Note: the PDK is modified. The flow below ran on ASAP7 with modified .lib files, in which the cells' delays, pin capacitances and power were randomly rescaled. The results are therefore not those of the original ASAP7. The other PDK files (.lef, .gds, wire RC) are unchanged.

## src/rtl/octavo_io_port_fifo_bank.sv

```systemverilog
// Buffered I/O port bank for one Octavo I/O side: per port, a read FIFO (external -> core)
// and a write FIFO (core -> external), exposed to the core as Empty/Full flags.
module octavo_io_port_fifo_bank #(
   parameter int WORD_WIDTH = 36,
   parameter int PORT_COUNT = 2,
   parameter int DEPTH      = 8,
   parameter int WRITE_SKID = 6
) (
   input  logic                             clock,
   input  logic                             reset_n,
   output logic [PORT_COUNT-1:0]            io_read_EF,
   output logic [PORT_COUNT*WORD_WIDTH-1:0] io_read_data,
   input  logic [PORT_COUNT-1:0]            io_rden,
   output logic [PORT_COUNT-1:0]            io_write_EF,
   input  logic [PORT_COUNT*WORD_WIDTH-1:0] io_write_data,
   input  logic [PORT_COUNT-1:0]            io_wren,
   input  logic [PORT_COUNT*WORD_WIDTH-1:0] ext_in_data,
   input  logic [PORT_COUNT-1:0]            ext_in_valid,
   output logic [PORT_COUNT-1:0]            ext_in_ready,
   output logic [PORT_COUNT*WORD_WIDTH-1:0] ext_out_data,
   output logic [PORT_COUNT-1:0]            ext_out_valid,
   input  logic [PORT_COUNT-1:0]            ext_out_ready,
   output logic [PORT_COUNT-1:0]            err_underflow,
   output logic [PORT_COUNT-1:0]            err_overflow,
   input  logic                             err_clear
);

   localparam int CW = $clog2(DEPTH + 1);
   localparam int PW = $clog2(DEPTH);
   localparam logic [CW-1:0] FULL_CNT = CW'(DEPTH);
   localparam logic [CW-1:0] EF_LEVEL = CW'(DEPTH - WRITE_SKID);
   localparam logic [PW-1:0] LAST_PTR = PW'(DEPTH - 1);

   // Pointers wrap explicitly so DEPTH need not be a power of two.
   function automatic logic [PW-1:0] ptr_inc(input logic [PW-1:0] p);
      return (p == LAST_PTR) ? '0 : p + 1'b1;
   endfunction

   for (genvar i = 0; i < PORT_COUNT; i++) begin : g_port
      logic [WORD_WIDTH-1:0] rmem [DEPTH];
      logic [WORD_WIDTH-1:0] wmem [DEPTH];
      logic [PW-1:0]         r_wr_ptr, r_rd_ptr;
      logic [PW-1:0]         w_wr_ptr, w_rd_ptr;
      logic [CW-1:0]         rcount, wcount;
      logic                  r_empty, r_full, w_empty, w_full;
      logic                  r_push, r_pop, w_push, w_pop;
      logic                  uf_set, ov_set;
      logic                  err_uf_q, err_ov_q;

      assign r_empty = (rcount == '0);
      assign r_full  = (rcount == FULL_CNT);
      assign w_empty = (wcount == '0);
      assign w_full  = (wcount == FULL_CNT);

      assign io_read_EF[i]    = ~r_empty;
      assign ext_in_ready[i]  = reset_n & ~r_full;
      assign io_write_EF[i]   = (wcount >= EF_LEVEL);
      assign ext_out_valid[i] = ~w_empty;

      assign io_read_data[i*WORD_WIDTH +: WORD_WIDTH] = rmem[r_rd_ptr];
      assign ext_out_data[i*WORD_WIDTH +: WORD_WIDTH] = wmem[w_rd_ptr];

      // Full FIFOs refuse a push even when a pop happens in the same cycle.
      assign r_push = ext_in_valid[i] & ext_in_ready[i];
      assign r_pop  = io_rden[i] & ~r_empty;
      assign w_push = io_wren[i] & ~w_full;
      assign w_pop  = ext_out_ready[i] & ~w_empty;

      assign uf_set = io_rden[i] & r_empty;
      assign ov_set = io_wren[i] & w_full;

      always_ff @(posedge clock or negedge reset_n) begin
         if (!reset_n) begin
            r_wr_ptr <= '0;
            r_rd_ptr <= '0;
            rcount   <= '0;
         end else begin
            if (r_push) r_wr_ptr <= ptr_inc(r_wr_ptr);
            if (r_pop)  r_rd_ptr <= ptr_inc(r_rd_ptr);
            rcount <= rcount + CW'(r_push) - CW'(r_pop);
         end
      end

      always_ff @(posedge clock or negedge reset_n) begin
         if (!reset_n) begin
            w_wr_ptr <= '0;
            w_rd_ptr <= '0;
            wcount   <= '0;
         end else begin
            if (w_push) w_wr_ptr <= ptr_inc(w_wr_ptr);
            if (w_pop)  w_rd_ptr <= ptr_inc(w_rd_ptr);
            wcount <= wcount + CW'(w_push) - CW'(w_pop);
         end
      end

      // Storage carries no reset; contents are only visible behind a non-zero count.
      always_ff @(posedge clock) begin
         if (r_push) rmem[r_wr_ptr] <= ext_in_data[i*WORD_WIDTH +: WORD_WIDTH];
         if (w_push) wmem[w_wr_ptr] <= io_write_data[i*WORD_WIDTH +: WORD_WIDTH];
      end

      // A fault in the clearing cycle wins so it is never lost.
      always_ff @(posedge clock or negedge reset_n) begin
         if (!reset_n) begin
            err_uf_q <= 1'b0;
            err_ov_q <= 1'b0;
         end else begin
            err_uf_q <= uf_set | (err_uf_q & ~err_clear);
            err_ov_q <= ov_set | (err_ov_q & ~err_clear);
         end
      end

      assign err_underflow[i] = err_uf_q;
      assign err_overflow[i]  = err_ov_q;
   end

endmodule

```

## config.mk

```make
export PLATFORM = asap7
export DESIGN_NAME = octavo_io_port_fifo_bank
export DESIGN_NICKNAME = d
export VERILOG_FILES = /design/src/rtl/octavo_io_port_fifo_bank.sv
export SDC_FILE = /design/constraint.sdc
export NUM_CORES = 1
export LEC_CHECK = 0
export ABC_AREA = 0
export BUFFER_PORTS_ARGS = -buffer_cell BUFx2_ASAP7_75t_R
export CAP_MARGIN = 25
export CORE_UTILIZATION = 40
export CORNER = TC
export CTS_CLUSTER_SIZE = 24
export DETAILED_ROUTE_END_ITERATION = 10
export GPL_TIMING_DRIVEN = 1
export HOLD_SLACK_MARGIN = 5.0
export MAX_ROUTING_LAYER = M5
export PLACE_DENSITY = 0.55
export SKIP_LAST_GASP = 1
export SYNTH_ARGS = -nofsm -noshare
export SYNTH_HDL_FRONTEND = slang
export SYNTH_SLANG_ARGS = --single-unit
export TC_NLDM_LIB_FILES = /design/modified/asap7sc7p5t_AO_RVT_TT_nldm_211120.lib /design/modified/asap7sc7p5t_INVBUF_RVT_TT_nldm_220122.lib /design/modified/asap7sc7p5t_OA_RVT_TT_nldm_211120.lib /design/modified/asap7sc7p5t_SIMPLE_RVT_TT_nldm_211120.lib /design/modified/asap7sc7p5t_SEQ_RVT_TT_nldm_220123.lib
```

## constraint.sdc

```tcl
# times in ps, capacitances in fF
create_clock -name clock -period 275 [get_ports clock]
set_clock_uncertainty 20 [all_clocks]
set_input_delay 82.5 -clock clock [delete_from_list [all_inputs] [get_ports clock]]
set_output_delay 82.5 -clock clock [all_outputs]
set_load 1 [all_outputs]
```

## asap7_excerpts/config.mk

```make
# Excerpt of asap7/config.mk
# The design's config.mk overrides what is set with ?=.
export DONT_USE_CELLS          = *x1p*_ASAP7* *xp*_ASAP7*
export DONT_USE_CELLS          += SDF* ICG*
export PLACE_DENSITY ?= 0.60
export MIN_ROUTING_LAYER       ?= M2
export MIN_CLK_ROUTING_LAYER   ?= M4
export MAX_ROUTING_LAYER       ?= M7
```

## asap7_excerpts/tech.lef

```lef
# Excerpt of asap7/lef/asap7_tech_1x_201209.lef
LAYER M1
  TYPE ROUTING ;
  DIRECTION VERTICAL ;
  PITCH 0.036 ;
  WIDTH 0.018 ;
END M1
LAYER M2
  TYPE ROUTING ;
  DIRECTION HORIZONTAL ;
  WIDTH 0.018 ;
  PITCH 0.045 0.036 ;
END M2
LAYER M3
  TYPE ROUTING ;
  DIRECTION VERTICAL ;
  PITCH 0.036 ;
  WIDTH 0.018 ;
END M3
LAYER M4
  TYPE ROUTING ;
  DIRECTION HORIZONTAL ;
  PITCH 0.048 ;
  WIDTH 0.024 ;
END M4
LAYER M5
  TYPE ROUTING ;
  DIRECTION VERTICAL ;
  PITCH 0.048 ;
  WIDTH 0.024 ;
END M5
LAYER M6
  TYPE ROUTING ;
  DIRECTION HORIZONTAL ;
  PITCH 0.064 ;
  WIDTH 0.032 ;
END M6
LAYER M7
  TYPE ROUTING ;
  DIRECTION VERTICAL ;
  PITCH 0.064 ;
  WIDTH 0.032 ;
  TYPE ROUTING ;
  DIRECTION VERTICAL ;
END M7
# Excerpt of asap7/lef/asap7sc7p5t_28_R_1x_220121a.lef
SITE asap7sc7p5t
  CLASS CORE ;
  SIZE 0.054 BY 0.270 ;
END asap7sc7p5t
```

## asap7_excerpts/setRC.tcl

```tcl
# Excerpt of asap7/setRC.tcl
# Resistance in kohm and capacitance in fF, per um of wire. Final timing uses extracted values instead.
set_layer_rc -layer M2 -resistance 4.62311E-02 -capacitance 1.84542E-01
set_layer_rc -layer M3 -resistance 3.63251E-02 -capacitance 1.53955E-01
set_layer_rc -layer M4 -resistance 2.03083E-02 -capacitance 1.89434E-01
set_layer_rc -layer M5 -resistance 1.93005E-02 -capacitance 1.71593E-01
set_layer_rc -layer M6 -resistance 1.18619E-02 -capacitance 1.76146E-01
set_layer_rc -layer M7 -resistance 1.25311E-02 -capacitance 1.47030E-01
set_wire_rc -signal -resistance 3.23151E-02 -capacitance 1.73323E-01
set_wire_rc -clock -resistance 5.13971E-02 -capacitance 1.44549E-01
```

## asap7_excerpts/modified/cells.lib

```liberty
/* modified .lib (not the original values) */
/* Excerpt of the modified library that the flow read. Cells: for some kinds of gate, the type with
   the most total area after synthesis. Some cells of the worst setup path after synthesis are
   included. Delay tables are given for some arcs of that path, cut to the rows and columns near its
   slews and loads. Where several tables fit an arc's edges, the slowest sets its delay; tables that
   set no delay on this path are left out. The other tables are samples, cut to their first index
   points. All files have the units and conditions of the first. Everything else is left out. */
/* /design/modified/asap7sc7p5t_AO_RVT_TT_nldm_211120.lib (modified) */
library (asap7sc7p5t_AO_RVT_TT_nldm_211120) {
  delay_model : table_lookup;
  capacitive_load_unit (1,ff);
  leakage_power_unit : "1pW";
  time_unit : "1ps";
  voltage_unit : "1V";
  input_threshold_pct_fall : 50;
  input_threshold_pct_rise : 50;
  nom_voltage : 0.7;
  output_threshold_pct_fall : 50;
  output_threshold_pct_rise : 50;
  slew_lower_threshold_pct_fall : 10;
  slew_lower_threshold_pct_rise : 10;
  slew_upper_threshold_pct_fall : 90;
  slew_upper_threshold_pct_rise : 90;
  lu_table_template (delay_template_7x7_x1) {
    variable_1 : input_net_transition;
    variable_2 : total_output_net_capacitance;
  }
  power_lut_template (power_template_7x7_x1) {
    variable_1 : input_transition_time;
    variable_2 : total_output_net_capacitance;
  }
  cell (AO21x1_ASAP7_75t_R) {
    area : 0.08748;
    leakage_power () {
      value : 114.053;
    }
    pin (Y) {
      direction : output;
      function : "(A1 * A2) + (B)";
      timing () {
        related_pin : "A1";
        timing_sense : positive_unate;
        timing_type : combinational;
        cell_rise (delay_template_7x7_x1) {
          index_1 ("5, 10, 20");
          index_2 ("0.72, 1.44");
          values ( \
            "10.0971, 12.0789", \
            "10.768, 12.7489", \
            "12.0004, 13.9834" \
          );
        }
      }
      internal_power () {
        related_pin : "B";
        when : "(!A1 * !A2)";
        rise_power (power_template_7x7_x1) {
          index_1 ("5, 10");
          index_2 ("0.72, 1.44, 2.88");
          values ( \
            "0.146554, 0.152433, 0.157245", \
            "0.140522, 0.146069, 0.151058" \
          );
        }
      }
    }
    pin (A1) {
      direction : input;
      capacitance : 0.628308;
    }
    pin (A2) {
      direction : input;
      capacitance : 0.644123;
    }
    pin (B) {
      direction : input;
      capacitance : 0.644933;
    }
  }
}
/* /design/modified/asap7sc7p5t_INVBUF_RVT_TT_nldm_220122.lib (modified) */
library (asap7sc7p5t_INVBUF_RVT_TT_nldm_211120) {
  lu_table_template (delay_template_7x7_x1) {
    variable_1 : input_net_transition;
    variable_2 : total_output_net_capacitance;
  }
  cell (BUFx2_ASAP7_75t_R) {
    area : 0.0729;
    leakage_power () {
      value : 90.0412;
    }
    pin (Y) {
      direction : output;
      function : "A";
    }
    pin (A) {
      direction : input;
      capacitance : 0.55565;
    }
  }
  cell (BUFx3_ASAP7_75t_R) {
    area : 0.08748;
    pin (Y) {
      direction : output;
      function : "A";
      timing () {
        related_pin : "A";
        timing_sense : positive_unate;
        timing_type : combinational;
        cell_rise (delay_template_7x7_x1) {
          index_1 ("5, 10, 20");
          index_2 ("1.44, 2.88, 5.76");
          values ( \
            "11.1952, 12.9524, 16.0339", \
            "12.4888, 14.2373, 17.3169", \
            "14.8915, 16.6225, 19.6815" \
          );
        }
      }
    }
    pin (A) {
      direction : input;
      capacitance : 0.654774;
    }
  }
  cell (INVx1_ASAP7_75t_R) {
    area : 0.04374;
    leakage_power () {
      value : 35.8112;
    }
    pin (Y) {
      direction : output;
      function : "!A";
      timing () {
        related_pin : "A";
        timing_sense : negative_unate;
        timing_type : combinational;
        cell_rise (delay_template_7x7_x1) {
          index_1 ("5, 10, 20");
          index_2 ("0.72, 1.44, 2.88");
          values ( \
            "3.52265, 5.01904, 7.94351", \
            "4.43667, 5.92411, 8.82958", \
            "5.91253, 7.78699, 10.7939" \
          );
        }
      }
    }
    pin (A) {
      direction : input;
      capacitance : 0.576533;
    }
  }
}
/* /design/modified/asap7sc7p5t_OA_RVT_TT_nldm_211120.lib (modified) */
library (asap7sc7p5t_OA_RVT_TT_nldm_211120) {
  lu_table_template (delay_template_7x7_x1) {
    variable_1 : input_net_transition;
    variable_2 : total_output_net_capacitance;
  }
  power_lut_template (power_template_7x7_x1) {
    variable_1 : input_transition_time;
    variable_2 : total_output_net_capacitance;
  }
  cell (OA211x2_ASAP7_75t_R) {
    area : 0.11664;
    leakage_power () {
      value : 117.25;
    }
    pin (Y) {
      direction : output;
      function : "(A1 * B * C) + (A2 * B * C)";
      internal_power () {
        related_pin : "C";
        when : "(!A1 * A2 * B)";
        rise_power (power_template_7x7_x1) {
          index_1 ("5, 10");
          index_2 ("1.44, 2.88");
          values ( \
            "0.197047, 0.20352", \
            "0.194983, 0.201601" \
          );
        }
      }
    }
    pin (A1) {
      direction : input;
      capacitance : 0.590591;
    }
    pin (A2) {
      direction : input;
      capacitance : 0.625459;
    }
    pin (B) {
      direction : input;
      capacitance : 0.476513;
    }
    pin (C) {
      direction : input;
      capacitance : 0.489389;
    }
  }
  cell (OA21x2_ASAP7_75t_R) {
    area : 0.10206;
    pin (Y) {
      direction : output;
      function : "(A1 * B) + (A2 * B)";
      timing () {
        related_pin : "B";
        timing_sense : positive_unate;
        timing_type : combinational;
        when : "(A1 * !A2)";
        cell_fall (delay_template_7x7_x1) {
          index_1 ("5, 10");
          index_2 ("1.44, 2.88, 5.76");
          values ( \
            "15.3871, 18.1059, 22.7959", \
            "17.0262, 19.7425, 24.4314" \
          );
        }
      }
    }
    pin (A1) {
      direction : input;
      capacitance : 0.671168;
    }
    pin (A2) {
      direction : input;
      capacitance : 0.707718;
    }
    pin (B) {
      direction : input;
      capacitance : 0.692911;
    }
  }
}
/* /design/modified/asap7sc7p5t_SIMPLE_RVT_TT_nldm_211120.lib (modified) */
library (asap7sc7p5t_SIMPLE_RVT_TT_nldm_211120) {
  lu_table_template (delay_template_7x7_x1) {
    variable_1 : input_net_transition;
    variable_2 : total_output_net_capacitance;
  }
  cell (AND3x1_ASAP7_75t_R) {
    area : 0.08748;
    leakage_power () {
      value : 63.4788;
    }
    pin (Y) {
      direction : output;
      function : "(A * B * C)";
      timing () {
        related_pin : "A";
        timing_sense : positive_unate;
        timing_type : combinational;
        cell_rise (delay_template_7x7_x1) {
          index_1 ("5, 10, 20");
          index_2 ("0.72, 1.44, 2.88");
          values ( \
            "19.9319, 23.3739, 29.2603", \
            "21.1111, 24.5961, 30.4149", \
            "23.7192, 27.1041, 32.9802" \
          );
        }
      }
    }
    pin (A) {
      direction : input;
      capacitance : 0.790272;
    }
    pin (B) {
      direction : input;
      capacitance : 0.74104;
    }
    pin (C) {
      direction : input;
      capacitance : 0.740069;
    }
  }
  cell (FAx1_ASAP7_75t_R) {
    area : 0.20412;
    leakage_power () {
      value : 167.629;
    }
    pin (CON) {
      direction : output;
      function : "(!A * !B) + (!A * !CI) + (!B * !CI)";
      timing () {
        related_pin : "A";
        timing_sense : negative_unate;
        timing_type : combinational;
        cell_rise (delay_template_7x7_x1) {
          index_1 ("5, 10");
          index_2 ("0.72, 1.44");
          values ( \
            "17.4864, 22.6159", \
            "18.9429, 24.1214" \
          );
        }
      }
    }
    pin (SN) {
      direction : output;
      function : "(A * B * !CI) + (A * !B * CI) + (!A * B * CI) + (!A * !B * !CI)";
    }
    pin (A) {
      direction : input;
      capacitance : 2.22889;
    }
    pin (B) {
      direction : input;
      capacitance : 2.43599;
    }
    pin (CI) {
      direction : input;
      capacitance : 1.82324;
    }
  }
  cell (NAND2x1_ASAP7_75t_R) {
    area : 0.08748;
    leakage_power () {
      value : 89.4108;
    }
    pin (Y) {
      direction : output;
      function : "(!A) + (!B)";
      timing () {
        related_pin : "B";
        timing_sense : negative_unate;
        timing_type : combinational;
        cell_fall (delay_template_7x7_x1) {
          index_1 ("20, 40, 80");
          index_2 ("0.72, 1.44");
          values ( \
            "6.3338, 8.12746", \
            "8.00029, 10.4775", \
            "9.90828, 13.2605" \
          );
        }
      }
    }
    pin (A) {
      direction : input;
      capacitance : 0.990183;
    }
    pin (B) {
      direction : input;
      capacitance : 0.990331;
    }
  }
  cell (NOR2x1_ASAP7_75t_R) {
    area : 0.08748;
    leakage_power () {
      value : 52.5202;
    }
    pin (Y) {
      direction : output;
      function : "(!A * !B)";
      timing () {
        related_pin : "A";
        timing_sense : negative_unate;
        timing_type : combinational;
        cell_rise (delay_template_7x7_x1) {
          index_1 ("5, 10, 20");
          index_2 ("0.72, 1.44");
          values ( \
            "9.21118, 11.9957", \
            "10.7035, 13.51", \
            "13.0728, 16.1957" \
          );
        }
      }
    }
    pin (A) {
      direction : input;
      capacitance : 0.911238;
    }
    pin (B) {
      direction : input;
      capacitance : 0.925634;
    }
  }
  cell (OR3x1_ASAP7_75t_R) {
    area : 0.08748;
    leakage_power () {
      value : 112.617;
    }
    pin (Y) {
      direction : output;
      function : "(A) + (B) + (C)";
      timing () {
        related_pin : "B";
        timing_sense : positive_unate;
        timing_type : combinational;
        cell_fall (delay_template_7x7_x1) {
          index_1 ("5, 10, 20");
          index_2 ("0.72, 1.44, 2.88");
          values ( \
            "14.538, 16.4455, 19.5819", \
            "15.1424, 17.0428, 20.1898", \
            "16.412, 18.3132, 21.4584" \
          );
        }
      }
    }
    pin (A) {
      direction : input;
      capacitance : 0.532358;
    }
    pin (B) {
      direction : input;
      capacitance : 0.497756;
    }
    pin (C) {
      direction : input;
      capacitance : 0.498013;
    }
  }
  cell (TIEHIx1_ASAP7_75t_R) {
    area : 0.04374;
    leakage_power () {
      value : 0.499795;
    }
    pin (H) {
      direction : output;
      function : "1";
    }
  }
  cell (XNOR2x2_ASAP7_75t_R) {
    area : 0.16038;
    leakage_power () {
      value : 165.576;
    }
    pin (Y) {
      direction : output;
      function : "(A * B) + (!A * !B)";
      timing () {
        related_pin : "A";
        timing_sense : positive_unate;
        timing_type : combinational;
        when : "B";
        cell_rise (delay_template_7x7_x1) {
          index_1 ("5, 10");
          index_2 ("1.44, 2.88, 5.76");
          values ( \
            "12.0658, 14.1021, 17.599", \
            "12.702, 14.738, 18.2356" \
          );
        }
      }
    }
    pin (A) {
      direction : input;
      capacitance : 0.865663;
    }
    pin (B) {
      direction : input;
      capacitance : 0.83691;
    }
  }
}
/* /design/modified/asap7sc7p5t_SEQ_RVT_TT_nldm_220123.lib (modified) */
library (asap7sc7p5t_SEQ_RVT_TT_nldm_220123) {
  lu_table_template (delay_template_7x7) {
    variable_1 : input_net_transition;
    variable_2 : total_output_net_capacitance;
  }
  power_lut_template (passive_power_template_7x1) {
    variable_1 : input_transition_time;
  }
  cell (DFFASRHQNx1_ASAP7_75t_R) {
    area : 0.37908;
    pin (QN) {
      direction : output;
      function : "IQN";
      timing () {
        related_pin : "CLK";
        timing_sense : non_unate;
        timing_type : rising_edge;
        cell_rise (delay_template_7x7) {
          index_1 ("5, 10, 20");
          index_2 ("0.72, 1.44");
          values ( \
            "25.643, 28.2363", \
            "26.5053, 29.0978", \
            "28.1831, 30.7842" \
          );
        }
      }
    }
    pin (CLK) {
      direction : input;
      capacitance : 0.421238;
    }
    pin (D) {
      direction : input;
      capacitance : 0.511128;
    }
    pin (RESETN) {
      direction : input;
      capacitance : 0.673209;
    }
    pin (SETN) {
      direction : input;
      capacitance : 0.9823;
    }
    ff (IQN,IQNN) {
      clear : "!SETN";
      clocked_on : "CLK";
      next_state : "!D";
      preset : "!RESETN";
    }
  }
  cell (DFFHQNx1_ASAP7_75t_R) {
    area : 0.2916;
    leakage_power () {
      value : 158.519;
    }
    pin (QN) {
      direction : output;
      function : "IQN";
    }
    pin (CLK) {
      direction : input;
      capacitance : 0.43201;
      internal_power () {
        when : "(!D * !QN)";
        fall_power (passive_power_template_7x1) {
          index_1 ("5, 10");
          values ( \
            "1.00995, 1.00391" \
          );
        }
      }
    }
    pin (D) {
      direction : input;
      capacitance : 0.508528;
    }
    ff (IQN,IQNN) {
      clocked_on : "CLK";
      next_state : "!D";
    }
  }
}
```

(results with the modified .lib)
### Use of the excerpt's cells after synthesis

Instances and area
* DFFHQNx1: number 1152, area 335.923 um^2
* AO21x1: number 1401, area 122.559 um^2
* OA211x2: number 452, area 52.721 um^2
* AND3x1: number 489, area 42.778 um^2
* BUFx2: number 557, area 40.605 um^2
* NAND2x1: number 448, area 39.191 um^2
* INVx1: number 838, area 36.654 um^2
* NOR2x1: number 409, area 35.779 um^2
* OA21x2: number 189, area 19.289 um^2
* DFFASRHQNx1: number 44, area 16.680 um^2
* OR3x1: number 190, area 16.621 um^2
* BUFx3: number 84, area 7.348 um^2
* XNOR2x2: number 26, area 4.170 um^2
* FAx1: number 4, area 0.816 um^2
* TIEHIx1: number 1, area 0.044 um^2
* other types (20): number 568, area 68.395 um^2
* total: number 6852, area 839.575 um^2

### Cell delays on the worst setup path before layout

No wires, ideal clock.

* kind: flip-flop to output port
* clock arrival at the launching flip-flop: 0.0 ps

Arc by arc
* DFFASRHQNx1: pins CLK -> QN, transitions rise -> rise, slew at the input 0.0 ps, load 0.65 fF, cell delay 24.5 ps, output arrival 24.5 ps
* BUFx3: pins A -> Y, transitions rise -> rise, slew at the input 9.2 ps, load 5.56 fF, cell delay 16.9 ps, output arrival 41.4 ps
* BUFx2: pins A -> Y, transitions rise -> rise, slew at the input 14.9 ps, load 5.56 fF, cell delay 21.5 ps, output arrival 63.0 ps
* BUFx2: pins A -> Y, transitions rise -> rise, slew at the input 20.5 ps, load 9.89 fF, cell delay 29.1 ps, output arrival 92.1 ps
* NAND2x1: pins B -> Y, transitions rise -> fall, slew at the input 34.1 ps, load 0.47 fF, cell delay 6.7 ps, output arrival 98.8 ps
* OA211x2: pins B -> Y, transitions fall -> fall, slew at the input 7.6 ps, load 0.50 fF, cell delay 30.4 ps, output arrival 129.2 ps
* OR3x1: pins B -> Y, transitions fall -> fall, slew at the input 11.2 ps, load 0.68 fF, cell delay 15.2 ps, output arrival 144.4 ps
* OA21x2: pins B -> Y, transitions fall -> fall, slew at the input 6.2 ps, load 1.00 fF, cell delay 15.0 ps, output arrival 159.4 ps

* data arrival time: 159.4 ps
* data required time: 172.5 ps
* slack: 13.1 ps

(results with the modified .lib)
==> run metrics <==
status finished with violations; violated checks setup timing; Worst Max-Slew Pin Slew between 150 and 200 ps; WHS around 12 ps; CTS Sinks 1196; M3 Wirelength 10.24 mm; Seq/Total Area, Yosys between 40% and 50%; vias in the first global route approximately 54000; Die Area between 2000 and 2500 um2; critical path data required time 173 ps; Psw around 12 mW; fin cells between 7000 and 8000; crit path DAT 253 ps; post-route DRC violation count 0; unrepaired setup endpoints after global routing yes; Synth cell types 35; max-cap violation count 0; sequential power share 43.5%; overall power approximately 44 mW; ant diodes 0; ys async rst share 3.679%; Startpoint Class register; Cells after DPL between 7000 and 8000; top routing layer used M5; Hold Path Class register to register; WL/cell 2.809 um; Clock power frac a little under an eighth; Post-Synthesis Cells 6852; sw frac around a quarter; Cell Pwr Density 47190 nW/um2; Final WS setup -80.13 ps; DR iter-0 viols approximately 1300; Pre-antenna DRT Iters 4; Peak VDD IR roughly 11 mV; core area 2087 um2; crit path max fanout 10; Synth Cell Area 839.6 um2; via-per-instance ratio 7.953; total gr overflow 0; routed wire length between 20 and 25 mm; highest-count cells in the layout ignoring fill and taps AO21x1 (1401), DFFHQNx1 (1152), INVx1 (834), AND3x1 (489), OA211x2 (452); largest net degree at the start of global routing between 70 and 80; Max Freq around 2.8 GHz; Initial Utilization 40.23%; Final Max Slew Viols 0; M4 wire len 1.893 mm; worst-path cell chain BUFx6f > BUFx12f > BUFx6f > NAND2x1 > OA211x2 > AO21x1 > OA21x2 > BUFx2; Antenna Violating Nets Remaining 0; first-pass GRT wire length between 30 and 40 mm; Port Buf Inserts 310; synthesized flop and latch total 1196; Clock Path Buffers 3; CP endpoint kind output port; DR vias approximately 61000; Primary FF master, synth DFFHQNx1; Mean Syn Cell Area around 0.12 um2; Critical Path Max Stage Delay roughly 30 ps; final-report hold violation count 0; Worst-path clk slew 17 ps; commonest non-fill, non-tap cell in the layout AO21x1; Rel. slew slack between 40% and 50%; Boundary Pins a little over 300; FP Rows 169; # setup viols final roughly 150; die height between 40 and 50 um; M2 Routed Length slightly above 9 mm; share of cells above drive strength 1 25.15%; period utilization 129.1%; combinational fraction of design power ~45%; Finished Core Util a little under half; min Tclk post-route about 360 ps; die width approximately 48 um; gr usage total between 10% and 20%; CTS tree built; detailed placer's ending HPWL about 13 mm; Setup CP Type register to output port; Num CTS Buffers between 60 and 70; CTS Root Cell BUFx16f; synth warn 1; Pint about 33 mW; gpl congestion around 0.60; critical path's slowest cell OA211x2; leakage around 600 nW; Area Growth Syn to Fin 11.88%; H-tree depth 3; most frequent CP cell BUFx6f; Final #Nets 7374; worst skew pair latency approximately 73 ps
==> cell usage after synthesis (all sizes together), types with 24 or more instances <==
library cell	number	area, um2
AO21	1411	123.6
DFFHQN	1152	335.9
INV	838	36.65
BUF	725	60.61
AND3	489	42.78
NAND2	456	40.36
OA211	452	52.72
NOR2	410	35.93
AOI21	322	37.56
OR3	190	16.62
OA21	189	19.29
AND4	78	7.961
DFFASRHQN	44	16.68
XNOR2	26	4.170
AND2	24	2.683
==> metrics by stage <==
step / instance area [um2] / setup TNS (ps) / setup slack, ps
after CTS: 927.3 / -12672 / -90.22
after floorplan: 841.5 / 0 / 13.14
after global placement: 862.7 / -4500 / -16.98
after detailed placement: 862.7 / -3719 / -15.82
after global routing: 939.3 / -12415 / -89.70
final: 939.3 / -10672 / -80.13
==> logic make-up (layout without fill, tap and decap cells) <==
kind of cell	Yosys count	in the layout	synth area share [%]
AOI/OAI and AO/OA	2393	2393	28.03
xor gates and xnor gates	30	30	0.5731
adders and majority gates	4	4	0.09725
buffers and inverters	1563	1937	11.58
DFF	1196	1196	42.00
other	1	44	0.005210
and+or+nand+nor	1665	1665	17.71
==> worst paths after layout <==
kind	to	slack, ps	cells after the start	start
worst min register to register	g_port[0].rmem[7][4]	12	2	g_port[0].rmem[7][4]
max in group asynchronous	g_port[1].r_rd_ptr[1]	169	3	reset_n
worst max register to register	g_port[1].rmem[0][7]	30	5	g_port[1].r_wr_ptr[1]
min in group asynchronous	g_port[0].r_wr_ptr[2]	31	2	reset_n
worst max-delay path	io_read_data[15]	-80	8	g_port[0].r_rd_ptr[1]
worst min-delay path	g_port[0].rmem[7][4]	12	2	g_port[0].rmem[7][4]
==> area by class of cell <==
| type | count | area [um2] |
|---|---|---|
| Inverter | 838 | 36.79 |
| Timing Repair Buffer | 976 | 108.5 |
| Fill cell | 10420 | 1148 |
| Multi-Input combinational cell | 4092 | 390.0 |
| Clock inverter | 27 | 3.630 |
| Sequential cell | 1196 | 352.6 |
| Tie cell | 44 | 1.925 |
| Clock buffer | 96 | 33.52 |
| Tap cell | 423 | 12.33 |
==> power groups by stage <==
stage / combinational (mW) / sequential (mW) / clock, mW
after floorplan: 15.4 / 19.4 / 0
after global placement: 18.2 / 19.6 / 0
after detailed placement: 18.3 / 19.6 / 0
after CTS: 19.3 / 19.3 / 5.19
after global routing: 20.6 / 19.4 / 5.33
final: 19.9 / 19.3 / 5.14
==> sequential cells by signal, indices dropped and copies added (netlist names) <==
signal           flops
g_port.wcount        8
g_port.err_ov_q      2
g_port.rcount        8
g_port.w_wr_ptr      6
g_port.err_uf_q      2
g_port.rmem        576
g_port.r_wr_ptr      6
g_port.wmem        576
g_port.w_rd_ptr      6
g_port.r_rd_ptr      6
==> repair_timing <==
item,in CTS,in global routing
setup buffers,46,31
hold buffers,158,0
gates resized for setup,179,124
cloned,26,32
hold endpoints to repair,581,0
pin swaps,14,11
setup endpoints to repair,152,152
==> routing by layer <==
| layer | up-vias | track usage (%) |
|---|---|---|
| M7 | - | - |
| M6 | 0 | - |
| M5 | 0 | 1.570 |
| M4 | 300 | 2.114 |
| M2 | 34290 | 27.29 |
| M1 | 23430 | - |
| M3 | 3150 | 21.94 |
==> critical path, delay by kind of cell, from the launching register on <==
kind                   cells  cell delay [ps]
AOI/OAI and AO/OA          3               69
DFF                        1               30
and+or+nand+nor            1                6
buffers and inverters      4               68
No activity file was read; power rests on OpenSTA's default activity.
